==> src/rtl/mux21_arb.sv <==
// mux21_arb: two-requester burst arbiter steering a 2:1 mux; `define MUX21_ARB_FIXED_PRIO_EN makes A always win
module mux21_arb #(
    parameter int WIDTH     = 8,
    parameter int MAX_BURST = 4
) (
    input  logic             clk,
    input  logic             rst,
    input  logic             a_valid,
    input  logic [WIDTH-1:0] a_data,
    output logic             a_ready,
    input  logic             b_valid,
    input  logic [WIDTH-1:0] b_data,
    output logic             b_ready,
    output logic             y_valid,
    output logic [WIDTH-1:0] y_data,
    input  logic             y_ready,
    output logic             sel,
    output logic             busy
);
    localparam int CW = $clog2(MAX_BURST + 1);
    localparam logic [CW-1:0] CNT_LAST = CW'(MAX_BURST - 1);
    typedef enum logic [1:0] {IDLE, GNT_A, GNT_B} state_t;
    state_t state, state_nx;
    logic last, last_nx, sel_nx, own_b, own_v, xfer, full, rel, go, arb_last, pick_b;
    logic [CW-1:0] cnt, cnt_nx;
    assign own_b   = state == GNT_B;
    assign busy    = state != IDLE;
    assign own_v   = own_b ? b_valid : a_valid;
    assign y_valid = busy & own_v;
    assign a_ready = (state == GNT_A) & y_ready;
    assign b_ready = own_b & y_ready;
    assign y_data  = sel ? b_data : a_data;
    assign xfer    = y_valid & y_ready;
    assign full    = xfer & (cnt == CNT_LAST);
    assign rel     = busy & (full | ~own_v);
    assign go      = ~busy | rel;
    // On release the owner counts as most recent, so the same pick logic serves IDLE and hand-over
    assign arb_last = busy ? own_b : last;
`ifdef MUX21_ARB_FIXED_PRIO_EN
    assign pick_b = ~a_valid;
`else
    assign pick_b = b_valid & (~a_valid | ~arb_last);
`endif
    always_comb begin
        state_nx = !go ? state : !(a_valid | b_valid) ? IDLE : pick_b ? GNT_B : GNT_A;
        sel_nx   = state_nx == IDLE ? sel : state_nx == GNT_B;
        last_nx  = rel ? own_b : last;
        cnt_nx   = go ? '0 : xfer ? cnt + 1'b1 : cnt;
    end
    always_ff @(posedge clk or posedge rst) begin
        if (rst) begin
            state <= IDLE;
            sel   <= 1'b0;
            last  <= 1'b1;
            cnt   <= '0;
        end else begin
            state <= state_nx;
            sel   <= sel_nx;
            last  <= last_nx;
            cnt   <= cnt_nx;
        end
    end
endmodule

==> config.mk <==
export PLATFORM = ihp-sg13g2
export DESIGN_NAME = mux21_arb
export DESIGN_NICKNAME = d
export VERILOG_FILES = /design/src/rtl/mux21_arb.sv
export SDC_FILE = /design/constraint.sdc
export NUM_CORES = 1
export LEC_CHECK = 0
export BUFFER_PORTS_ARGS = -buffer_cell sg13g2_buf_4
export CAP_MARGIN = 20
export CELL_PAD_IN_SITES_DETAIL_PLACEMENT = 1
export CELL_PAD_IN_SITES_GLOBAL_PLACEMENT = 1
export CORE_AREA = 25 25 88 91
export DETAILED_ROUTE_END_ITERATION = 7
export DIE_AREA = 0 0 113 116
export GPL_TIMING_DRIVEN = 0
export PLACE_DENSITY = 0.58
export SYNTH_ARGS = -nofsm -noshare
export SYNTH_HDL_FRONTEND = slang
export SYNTH_SLANG_ARGS = --single-unit
export TNS_END_PERCENT = 30
==> constraint.sdc <==
create_clock -name clk -period 1.8 [get_ports clk]
set_input_delay 0.09 -clock clk [delete_from_list [all_inputs] [get_ports clk]]
set_output_delay 0.09 -clock clk [all_outputs]
set_load 0.02 [all_outputs]
[After elaboration in Yosys (flattened, before gate mapping)]
Index checks and enable logic that the tools add are counted.
Word-level totals
  output and inout bits: 13
  bits in latches: 0
  register bits after elaboration: 7
  bits in read-only memories: 0
  memories kept: 0
  logic and storage cells: 35
  bits of input ports: 21
  bits in writable memories: 0
Operators by class
  mux-type cells: 8
  $lt $le $gt $ge: 0
  shift operators: 0
  $add $sub $neg: 1
  div/mod/pow operators: 0
  $mul: 0
  bitwise logic cells: 15
  reductions and logical operators: 3
  equality and inequality tests: 4
Operators by type and width (count)
  $mux W8: 1
  $and A1 B1 Y1: 7
  $mux W2: 3
  $mux W3: 2
  $eq A2 B2 Y1 const B: 2
  $not A1 Y1: 4
  $or A1 B1 Y1: 4
  $reduce_bool A2 Y1: 2
  $add A3 B1 Y3 const B: 1
  $eq A3 B2 Y1 const B: 1
  $eq A2 B1 Y1 const B: 1
  $logic_not A2 Y1: 1
  $mux W1: 2

[Depth between registers and ports, before layout]
Gate-level depths: netlist of the first run.
  depth in word-level cells: 10
  mapped depth: 4
  gate-level depth less buffers: 4

[Least setup slack after synthesis of the first run]
Ideal clock, no wire load.
  kind: flip-flop to flip-flop
  start point: register state[1]
  end point: register cnt[2]
  buffers on the path: 0
  period minus slack after synthesis: 795 ps
  data required time: 1682 ps
  stages on the path, launching flop included: 5
  arrival: 677 ps
  slack: 1005 ps
  library setup time: 118 ps
  cell sequence: dfrbpq_1 > nor2b_1 > a22oi_1 > inv_1 > and3_1
On the way
  word-level cells in the longest chain between the ends: 9
  elaborated cells between the ends (all ways): 13
  those cells by class: eq/ne (1); mux (2); bitwise (8); reduce/logical (2)
RTL lines
  from (decl): RTL line 23  | state_t state, state_nx;
  from (signal assigned): RTL line 57  | state <= state_nx;
  $eq A2 B2 Y1: RTL line 26  | assign own_b = state == GNT_B;
  $mux W1: RTL line 28  | assign own_v = own_b ? b_valid : a_valid;
  $and A1 B1 Y1 *: RTL line 29  | assign y_valid = busy & own_v;
  via y_valid: RTL line 14  | output logic y_valid,
  $and A1 B1 Y1 *: RTL line 33  | assign xfer = y_valid & y_ready;
  $and A1 B1 Y1: RTL line 34  | assign full = xfer & (cnt == CNT_LAST);
  $or A1 B1 Y1: RTL line 35  | assign rel = busy & (full | ~own_v);
  $and A1 B1 Y1: RTL line 35
  $or A1 B1 Y1: RTL line 36  | assign go = ~busy | rel;
  $mux W3 / $reduce_bool A2 Y1 (equally long branches)
  to (signal assigned): RTL line 60  | cnt <= cnt_nx;
  to (decl): RTL line 25  | logic [CW-1:0] cnt, cnt_nx;
Mark *: on every way through the listed nets, which the timed path passes. The rest lies on a longest branch.
A chain may end at the register's enable or synchronous reset.

[Worst setup path in the final report of the first run]
  start point: register sel
  end point: output port y_data[3]
On the way
  word-level cells in the longest chain between the ends: 1
RTL lines
  from (decl): RTL line 17  | output logic sel,
  from (signal assigned): RTL line 58  | sel <= sel_nx;
  $mux W8: RTL line 32  | assign y_data = sel ? b_data : a_data;
  to (decl): RTL line 15  | output logic [WIDTH-1:0] y_data,
Every way passes these cells.

==> results of run 1 <==
==> placed cells by master (no fill, tap or decap) <==
| master | synthesis | final |
|---|---|---|
| nor3_1 | 1 | 1 |
| and3_1 | 3 | 3 |
| buf_4 | 0 | 33 |
| xor2_1 | 1 | 1 |
| a21o_1 | 1 | 1 |
| nor2_1 | 7 | 7 |
| a21oi_1 | 1 | 1 |
| mux2_1 | 8 | 8 |
| or2_1 | 2 | 2 |
| buf_1 | 1 | 2 |
| a22oi_1 | 1 | 1 |
| nor2b_1 | 1 | 1 |
| xnor2_1 | 1 | 1 |
| nand3_1 | 5 | 5 |
| buf_2 | 0 | 3 |
| inv_1 | 5 | 6 |
| dfrbpq_1 | 7 | 7 |
| a221oi_1 | 1 | 1 |
| o21ai_1 | 2 | 2 |
| nand2_1 | 3 | 3 |
| and2_1 | 1 | 1 |
==> power by group through the flow <==
stage | Combinational [mW] | Clock, mW | Sequential [mW]
3_3_place_gp | 0.150 | 0 | 0.245
5_1_grt | 0.165 | 0.0837 | 0.244
6_report | 0.153 | 0.0731 | 0.242
3_5_place_dp | 0.154 | 0 | 0.245
2_1_floorplan | 0.0718 | 0 | 0.243
4_1_cts | 0.155 | 0.0758 | 0.242
==> area by class of cell <==
| class | instances | area [um^2] |
|---|---|---|
| Fill cell | 297 | 2670 |
| Timing Repair Buffer | 34 | 486 |
| Multi-Input combinational cell | 39 | 441 |
| Sequential cell | 7 | 343 |
| Clock buffer | 3 | 27.2 |
| Inverter | 5 | 27.2 |
| Buffer | 1 | 7.26 |
| Clock inverter | 1 | 5.44 |
==> per-stage QoR <==
step | hold slack, ns | area (um^2) | util [%] | setup WS [ns]
final | 0.105 | 1340 | 33.3 | 0.778
after floorplan | 0.180 | 818 | - | 1.01
after global routing | 0.0903 | 1340 | 33.3 | 0.699
after detailed placement | 0.260 | 1300 | 32.5 | 0.879
after CTS | 0.0974 | 1340 | 33.3 | 0.756
after global placement | 0.261 | 1300 | 32.4 | 0.884
==> cell families (layout without fill, tap and decap cells) <==
group	Yosys count	count (layout)	share of synthesized area (%)
multiplexers	8	8	17.7
AO/OA/AOI/OAI	6	6	7.98
buffers and inverters	6	44	4.21
XOR/XNOR	2	2	3.55
AND/OR/NAND/NOR	23	23	24.6
flip-flops	7	7	41.9
==> layer usage <==
metal	share of wire, %	up-vias
Metal1	-	260
Metal2	43	237
Metal3	55	7
Metal4	1.3	0
Metal5	0	-
==> sequential cells by signal (all words and copies together), names as in the netlist <==
| signal | flops |
|---|---|
| cnt | 3 |
| state | 2 |
| last | 1 |
| sel | 1 |
==> worst paths after layout <==
| check | start | end | depth (start not counted) |
|---|---|---|---|
| max reg2reg | cnt[0] | state[0] | 4 |
| max | sel | y_data[3] | 4 |
| min reg2reg | cnt[2] | cnt[2] | 1 |
| min | a_valid | state[0] | 2 |
| min in group asynchronous | rst | cnt[1] | 2 |
| max in group asynchronous | rst | sel | 2 |
==> critical path, delay by kind of cell, from the launching register on <==
| family | cells | cell delay, ns |
|---|---|---|
| mux | 1 | 0.21 |
| buf+inv | 3 | 0.37 |
| flops | 1 | 0.19 |
==> key figures, run 1 <==
Outcome
  – Outcome: complete, no violations

Timing
  – Final setup viols: 0
  – Fin crit share: between 50% and 60%
  – Max-slew headroom: 91.4%
  – Worst Tran Pin Value: 0.215 ns
  – Layout Skew: 0.00928 ns
  – Fmax: 979 MHz
  – Final TNS setup: 0 ns
  – Max-fanout violation count: 0
  – Final Max Slew Viols: 0
  – Hold Fails Final Rpt: 0
  – RSZ-0062 raised after global routing: no
  – Min Tclk post-route: around 1.0 ns

Pwr
  – PwrDens: 350 nW/um^2
  – P_int: roughly 0.35 mW
  – Lkg Pwr: 169 nW
  – Clock network power share: 15.6%
  – Worst vdd ir: 4150 uV
  – Sequential fraction of design power: 51.7%
  – Sw Ratio: 25.0%
  – Pwr Total: 0.467 mW
  – Net switching power: 0.117 mW
  – Comb power frac: between 30% and 40%

Setup path
  – CP Data Arrival Time: 0.93 ns
  – Setup crit start kind: flop
  – Crit-path max FO: 8
  – Flop-to-flop setup slack: roughly 0.84 ns
  – Critical-path cell list: buf_1 > buf_1 > mux2_1 > buf_4
  – Max stage delay cell, worst path: mux2_1
  – Worst Setup End Kind: primary output
  – Slowest Stage Delay on Critical Path: 0.21 ns
  – Critical Path RT: 1.71 ns
  – Most used cell, CP: buf_1
  – CP Class: reg2out

Routing
  – Wire length on Metal2: 1200 um
  – Routed wl Metal4: 36 um
  – Antenna Nets Post-Route: 0
  – Post-Route WL: 2760 um
  – Via count: 504
  – Drc violations: 0
  – Metal3 WL: around 1500 um
  – Initial drt markers: 67
  – First drt pass iteration count: 2
  – DR WL/cell: 30.7 um
  – Vias per cell: between 5 and 6

Global route
  – First-pass GRT wire length: 4010 um
  – Most Crowded Layer GR: Metal2
  – GRT Metal4 Usage: 0%
  – Grt ovf: 0
  – Largest net degree at the start of global routing: 9
  – Initial antenna violation count: 0
  – Vias in the first global route: between 500 and 600
  – Metal2 Usage GRT: 6.40%
  – Total GRT Usage: around 3%
  – Grt Metal3 use: 5.54%

CTS
  – Clk sink count: 7
  – Clk pin slew, worst setup/hold paths: 0.04 ns
  – H-tree levels: 1
  – Hold-fix buffers at CTS: 0
  – Clock buffer depth: 2
  – Clock root buffer: buf_2
  – Worst skew pair latency: 0.16 ns
  – CTS Buf Count: 3
  – TritonCTS clock tree: built
  – Setup repair bufs after CTS: 0
  – CTS resizes: 0

Synthesis
  – Most frequent cells after synthesis: mux2_1 (8), dfrbpq_1 (7), nor2_1 (7)
  – Post-synth top area cell: dfrbpq_1
  – Warnings, synthesis: 1
  – Syn_area_per_cell: 15.7 um^2
  – Seq/Total Area, Yosys: 41.9%
  – Primary FF master, synth: dfrbpq_1
  – Synth area leaders: dfrbpq_1 (42%), mux2_1 (18%), nor2_1 (6.2%)
  – Library cells used by synthesis: 19
  – Most frequent cell after synthesis: mux2_1
  – Mapped Cells: between 50 and 60
  – Synth top area share: 41.9%
  – Syn Nets: 73
  – Yosys reg bits: 7
  – Post-Syn Area: 818 um^2

Floorplanning
  – # IOs: 34
  – Tap cell count: 0
  – Initial Utilization: 20.4%
  – Die area: 13,100 um^2
  – Area of the core: between 4000 and 5000 um^2
  – Site Rows: 17
  – Chip height: 116 um
  – Die width: about 110 um

Place
  – Port Buffers: 33
  – Routability cong.: 0.578
  – HPWL after DPL: 2390 um
  – Dpl cells: 86

Flow run
  – # Max-Cap Violations: 0

Layout
  – Antenna diodes: 0
  – Share of cells above drive strength 1: 40.0%
  – P&R area growth vs syn: 63.4%
  – Fin cells: 90
  – Layout Nets: 112

Hold path
  – Hold WC Path Type: in2reg
(Power assumes the default switching activity.)
==> run 2: changes to the inputs <==
--- a/config.mk
+++ b/config.mk
@@ -13,7 +13,7 @@
 export DETAILED_ROUTE_END_ITERATION = 7
 export DIE_AREA = 0 0 113 116
 export GPL_TIMING_DRIVEN = 0
-export PLACE_DENSITY = 0.58
+export PLACE_DENSITY = 0.6
 export SYNTH_ARGS = -nofsm -noshare
 export SYNTH_HDL_FRONTEND = slang
 export SYNTH_SLANG_ARGS = --single-unit
==> constraint.sdc (replaced) <==
create_clock -name clk -period 0.87 [get_ports clk]
set_input_delay 0.0435 -clock clk [delete_from_list [all_inputs] [get_ports clk]]
set_output_delay 0.0435 -clock clk [all_outputs]
set_load 0.02 [all_outputs]
==> key figures, run 2 (synthesized netlist as in run 1, its figures left out) <==
Timing
  – Hold Fails Final Rpt: 0
  – Final TNS setup: 0 ns
  – Layout Skew: between 0.006 and 0.007 ns
  – Worst Tran Pin Value: 0.205 ns
  – RSZ-0062 raised after global routing: yes
  – Fin crit share: 97.2%
  – Min Tclk post-route: 0.845 ns
  – Fmax: approximately 1200 MHz
  – Final Max Slew Viols: 0
  – Max-fanout violation count: 0
  – Max-slew headroom: 91.8%
  – Final setup viols: 0
  – Setup ws final: ~0.025 ns

Setup path
  – CP Data Arrival Time: 0.80 ns
  – Setup crit start kind: flop
  – Crit-path max FO: 5
  – Critical Path RT: 0.83 ns
  – CP Class: reg2out
  – Beginning of the critical path: state[1]
  – Worst r2r dst: state[0]
  – Max stage delay cell, worst path: dfrbpq_2
  – Worst path depth: 4
  – Reg2Reg Depth: 4
  – Critical-path cell list: nor2b_2 > a22oi_1 > inv_1 > buf_4
  – Flop-to-flop setup slack: ~0.03 ns
  – Capture point of the worst path: y_valid
  – Critical path buffer and inverter count: 2
  – Slowest Stage Delay on Critical Path: 0.22 ns
  – Critical path's top delay family: flip-flops
  – Worst Setup End Kind: primary output
  – Reg2reg start: cnt[0]

Floorplanning
  – Site Rows: 17
  – # IOs: 34
  – Area of the core: 4010 um^2
  – Tap cell count: 0
  – Initial Utilization: roughly a fifth
  – Die width: 113 um
  – Die area: 13,100 um^2
  – Chip height: 116 um

CTS
  – Worst skew pair latency: 0.15 ns
  – Clk pin slew, worst setup/hold paths: 0.05 ns
  – TritonCTS clock tree: built
  – CTS Buf Count: 3
  – Clock root buffer: buf_2
  – Clock buffer depth: 2
  – Hold-fix buffers at CTS: 0
  – H-tree levels: 1
  – Clk sink count: 7

Pwr
  – Sequential fraction of design power: 51.5%
  – P_int: about 0.75 mW
  – Clock network power share: 14.9%
  – Comb power frac: 33.6%
  – Worst vdd ir: between 3000 and 4000 uV
  – PwrDens: 709 nW/um^2
  – Net switching power: around 0.24 mW
  – Sw Ratio: 24.1%
  – Pwr Total: a little under 1 mW
  – Lkg Pwr: about 170 nW

Layout
  – Largest Register: cnt
  – Commonest non-fill, non-tap cell in the layout: buf_4
  – Fin util: 34.6%
  – Fill count: between 200 and 300
  – Most frequent cells in the layout: buf_4 (33), mux2_1 (8), nor2_1 (7), inv_1 (6), nand3_1 (5)
  – Share of cells above drive strength 1: 46.2%
  – Top flop regs: cnt: 3 flops, state: 2 flops
  – Antenna diodes: 0
  – Fin cells: 93
  – Largest register FFs: 3
  – P&R area growth vs syn: 69.6%
  – Layout Nets: 115

Place
  – Routability cong.: 0.585
  – HPWL after DPL: 2370 um
  – Port Buffers: 33
  – Dpl cells: 86
  – Dpl ws: -0.0504 ns

Routing
  – Drc violations: 0
  – Vias per cell: 5.27
  – Post-Route WL: 2780 um
  – DR WL/cell: between 20 and 30 um
  – Via count: 490
  – Initial drt markers: 31
  – First drt pass iteration count: 4
  – Antenna Nets Post-Route: 0

Flow run
  – # Max-Cap Violations: 0

Global route
  – Vias in the first global route: 501
  – Initial antenna violation count: 0
  – Total GRT Usage: 2.90%
  – Grt ovf: 0
  – First-pass GRT wire length: 3870 um
  – Largest net degree at the start of global routing: 9

Hold path
  – Hold WC Path Type: in2reg
  – Hold Path Depth: 2

Outcome
  – Outcome: complete, no violations
## run 2: cell types whose count changed in the layout (fill, tap and decap cells not counted), sizes merged
cell | previous run | this run
buf | 38 | 41
## run 2: power groups by stage
stage,sequential [mW],clock [mW],combinational [mW]
after detailed placement,0.507,0,0.317
final,0.507,0.147,0.330
after global routing,0.511,0.172,0.358
after floorplan,0.503,0,0.149
after CTS,0.504,0.156,0.333
after global placement,0.506,0,0.309
## run 2: worst min path at each step
stage,from,endpoint
detailed placement,a_valid,state[0]
global placement,a_valid,state[0]
finish,a_valid,state[0]
floorplan,a_valid,state[0]
global route,a_valid,state[0]
CTS,a_valid,state[0]
## run 2: per-layer routing
| metal | global-route usage [%] | up-vias | share of wire [%] | wire length (um) |
|---|---|---|---|---|
| Metal1 | - | 265 | - | - |
| Metal2 | 6.26 | 212 | 43 | 1190 |
| Metal3 | 5.38 | 13 | 54 | 1510 |
| Metal4 | 0 | 0 | 3.2 | 88 |
| Metal5 | 0 | - | 0 | 0 |
## run 2: stage by stage
| step | cell area, um^2 | hold slack (ns) |
|---|---|---|
| after CTS | 1370 | 0.0528 |
| after global placement | 1300 | 0.214 |
| after detailed placement | 1300 | 0.214 |
| after floorplan | 818 | 0.134 |
| after global routing | 1390 | 0.0461 |
| final | 1390 | 0.0640 |
## run 2: final cells by class
| type | instances | area (um^2) | area share [%] |
|---|---|---|---|
| timing repair buffer | 37 | 524 | 37.8 |
| multi-input combinational | 39 | 445 | 32.0 |
| sequential | 7 | 350 | 25.2 |
| clock buffer | 3 | 27.2 | 1.96 |
| inverter | 5 | 27.2 | 1.96 |
| buffer | 1 | 9.07 | 0.654 |
| clock inverter | 1 | 5.44 | 0.392 |
## run 2: timing repair
action,4_1_cts,5_1_grt
gates cloned,0,0
setup endpoints to repair,11,12
gates resized for setup,5,4
setup buffers,2,1
pin swaps,2,5
==> run 3: changes to the inputs <==
--- a/config.mk
+++ b/config.mk
@@ -5,7 +5,7 @@
 export SDC_FILE = /design/constraint.sdc
 export NUM_CORES = 1
 export LEC_CHECK = 0
-export BUFFER_PORTS_ARGS = -buffer_cell sg13g2_buf_4
+export BUFFER_PORTS_ARGS = -buffer_cell sg13g2_buf_2
 export CAP_MARGIN = 20
 export CELL_PAD_IN_SITES_DETAIL_PLACEMENT = 1
 export CELL_PAD_IN_SITES_GLOBAL_PLACEMENT = 1
==> key figures, run 3 (synthesized netlist as in run 1, its figures left out) <==
Outcome
  – Outcome: complete, no violations

CTS
  – Worst skew pair latency: 0.16 ns
  – CTS Buf Count: 3
  – Clk sink count: 7
  – Clock root buffer: buf_2
  – Clock buffer depth: 2
  – Clk pin slew, worst setup/hold paths: ~0.050 ns
  – TritonCTS clock tree: built
  – H-tree levels: 1

Layout
  – Commonest non-fill, non-tap cell in the layout: buf_2
  – Share of cells above drive strength 1: between 40% and 50%
  – Largest Register: cnt
  – Multi-input logic area: 445 um^2
  – Top flop regs: cnt: 3 flops, state: 2 flops
  – Most frequent cells in the layout: buf_2 (36), mux2_1 (8), nor2_1 (7), buf_1 (7), inv_1 (6)
  – Largest register FFs: 3
  – Layout Nets: 119
  – P&R area growth vs syn: 53.2%
  – Antenna diodes: 0
  – Reg area: between 300 and 400 um^2
  – Fin util: a little under a third
  – Fill count: roughly 320

Floorplanning
  – Area of the core: 4010 um^2
  – Tap cell count: 0
  – Site Rows: 17
  – # IOs: 34
  – Die width: 113 um
  – Chip height: ~120 um
  – Die area: approximately 13,000 um^2
  – Initial Utilization: between 20% and 30%

Timing
  – Layout Skew: 0.00511 ns
  – Final Max Slew Viols: 0
  – Worst Tran Pin Value: around 0.20 ns
  – Final setup viols: 0
  – Hold Fails Final Rpt: 0
  – RSZ-0062 raised after global routing: yes
  – Fin crit share: 97.8%
  – Max-slew headroom: 92.1%
  – Max-fanout violation count: 0
  – Min Tclk post-route: 0.851 ns
  – Fmax: 1170 MHz

Pwr
  – Worst vdd ir: 4950 uV
  – Lkg Pwr: 167 nW
  – Pwr Total: 0.960 mW
  – PwrDens: 765 nW/um^2

Global route
  – Total GRT Usage: 2.83%
  – Largest net degree at the start of global routing: 9
  – Initial antenna violation count: 0
  – Vias in the first global route: 558
  – First-pass GRT wire length: 3870 um
  – Grt ovf: 0

Routing
  – Antenna Nets Post-Route: 0
  – Via count: 514
  – First drt pass iteration count: 2
  – Vias per cell: ~5.3
  – DR WL/cell: 28.2 um
  – Post-Route WL: 2740 um
  – Initial drt markers: 49
  – Drc violations: 0

Place
  – HPWL after DPL: about 2200 um
  – Port Buffers: 33
  – Routability cong.: 0.604

Hold path
  – Hold WC Path Type: in2reg

Setup path
  – Setup crit start kind: flop
  – CP Data Arrival Time: between 0.8 and 0.9 ns
  – Critical Path RT: 0.91 ns
  – CP Class: reg2reg
  – Crit-path max FO: 2
  – Worst Setup End Kind: flop

Flow run
  – # Max-Cap Violations: 0
## run 3: cell count changes in the layout (fill, tap and decap cells not counted), sizes merged
cell,before,now
buf,41,45
## run 3: worst max-delay path, stage by stage, from the launching register on
cell and delay, ns:
dfrbpq_2 0.19, nand3_1 0.10, or2_1 0.14, o21ai_1 0.14, and3_1 0.15
## run 3: cell type report
cell class	instances	share of cell area, %
sequential	7	28.1
inverter	5	2.17
clock inverter	1	0.434
timing repair buffer	41	31.0
buffer	1	0.724
multi-input combinational	39	35.5
clock buffer	3	2.17
## run 3: metal layers
| metal | share of wire [%] | up-vias | GRT usage (%) | routed length [um] |
|---|---|---|---|---|
| Metal1 | - | 273 | - | - |
| Metal2 | 42 | 237 | 5.63 | 1160 |
| Metal5 | 0 | - | 0 | 0 |
| Metal4 | 0.22 | 0 | 0 | 6 |
| Metal3 | 57 | 4 | 5.66 | 1570 |
## run 3: power by group
group	internal (mW)	total (mW)	switching, mW
sequential	0.484	0.507	0.0227
clock	0.0717	0.153	0.0813
combinational	0.159	0.300	0.141
total	0.715	0.960	0.245
## run 3: what timing repair did
action / in CTS / in global routing
hold buffers: 0 / 0
setup buffers: 3 / 4
endpoints found under the hold margin: 0 / 0
resized for setup: 7 / 4
setup endpoints to repair: 10 / 12
cloned: 0 / 0
pin swaps: 5 / 6
## run 3: metrics by stage
step	setup WS, ns	hold slack, ns	cells	area [um^2]	setup TNS, ns
after floorplan	0.0751	0.134	52	818	0
after global placement	-0.0402	0.225	85	1120	-0.0463
after detailed placement	-0.0479	0.232	86	1120	-0.0620
after CTS	0.00156	0.0729	93	1200	0
after global routing	-0.0628	0.0710	97	1250	-0.115
final	0.0188	0.0704	97	1250	0
## run 3: final timing paths
check,from,slack [ns],endpoint,depth (start not counted)
max in group asynchronous,rst,0.60,last,2
min in group asynchronous,rst,0.24,cnt[1],2
worst max-delay path,cnt[0],0.02,state[0],4
worst min-delay path,a_valid,0.07,state[0],2
worst max register to register,cnt[0],0.02,state[0],4
worst min register to register,cnt[2],0.30,cnt[2],1
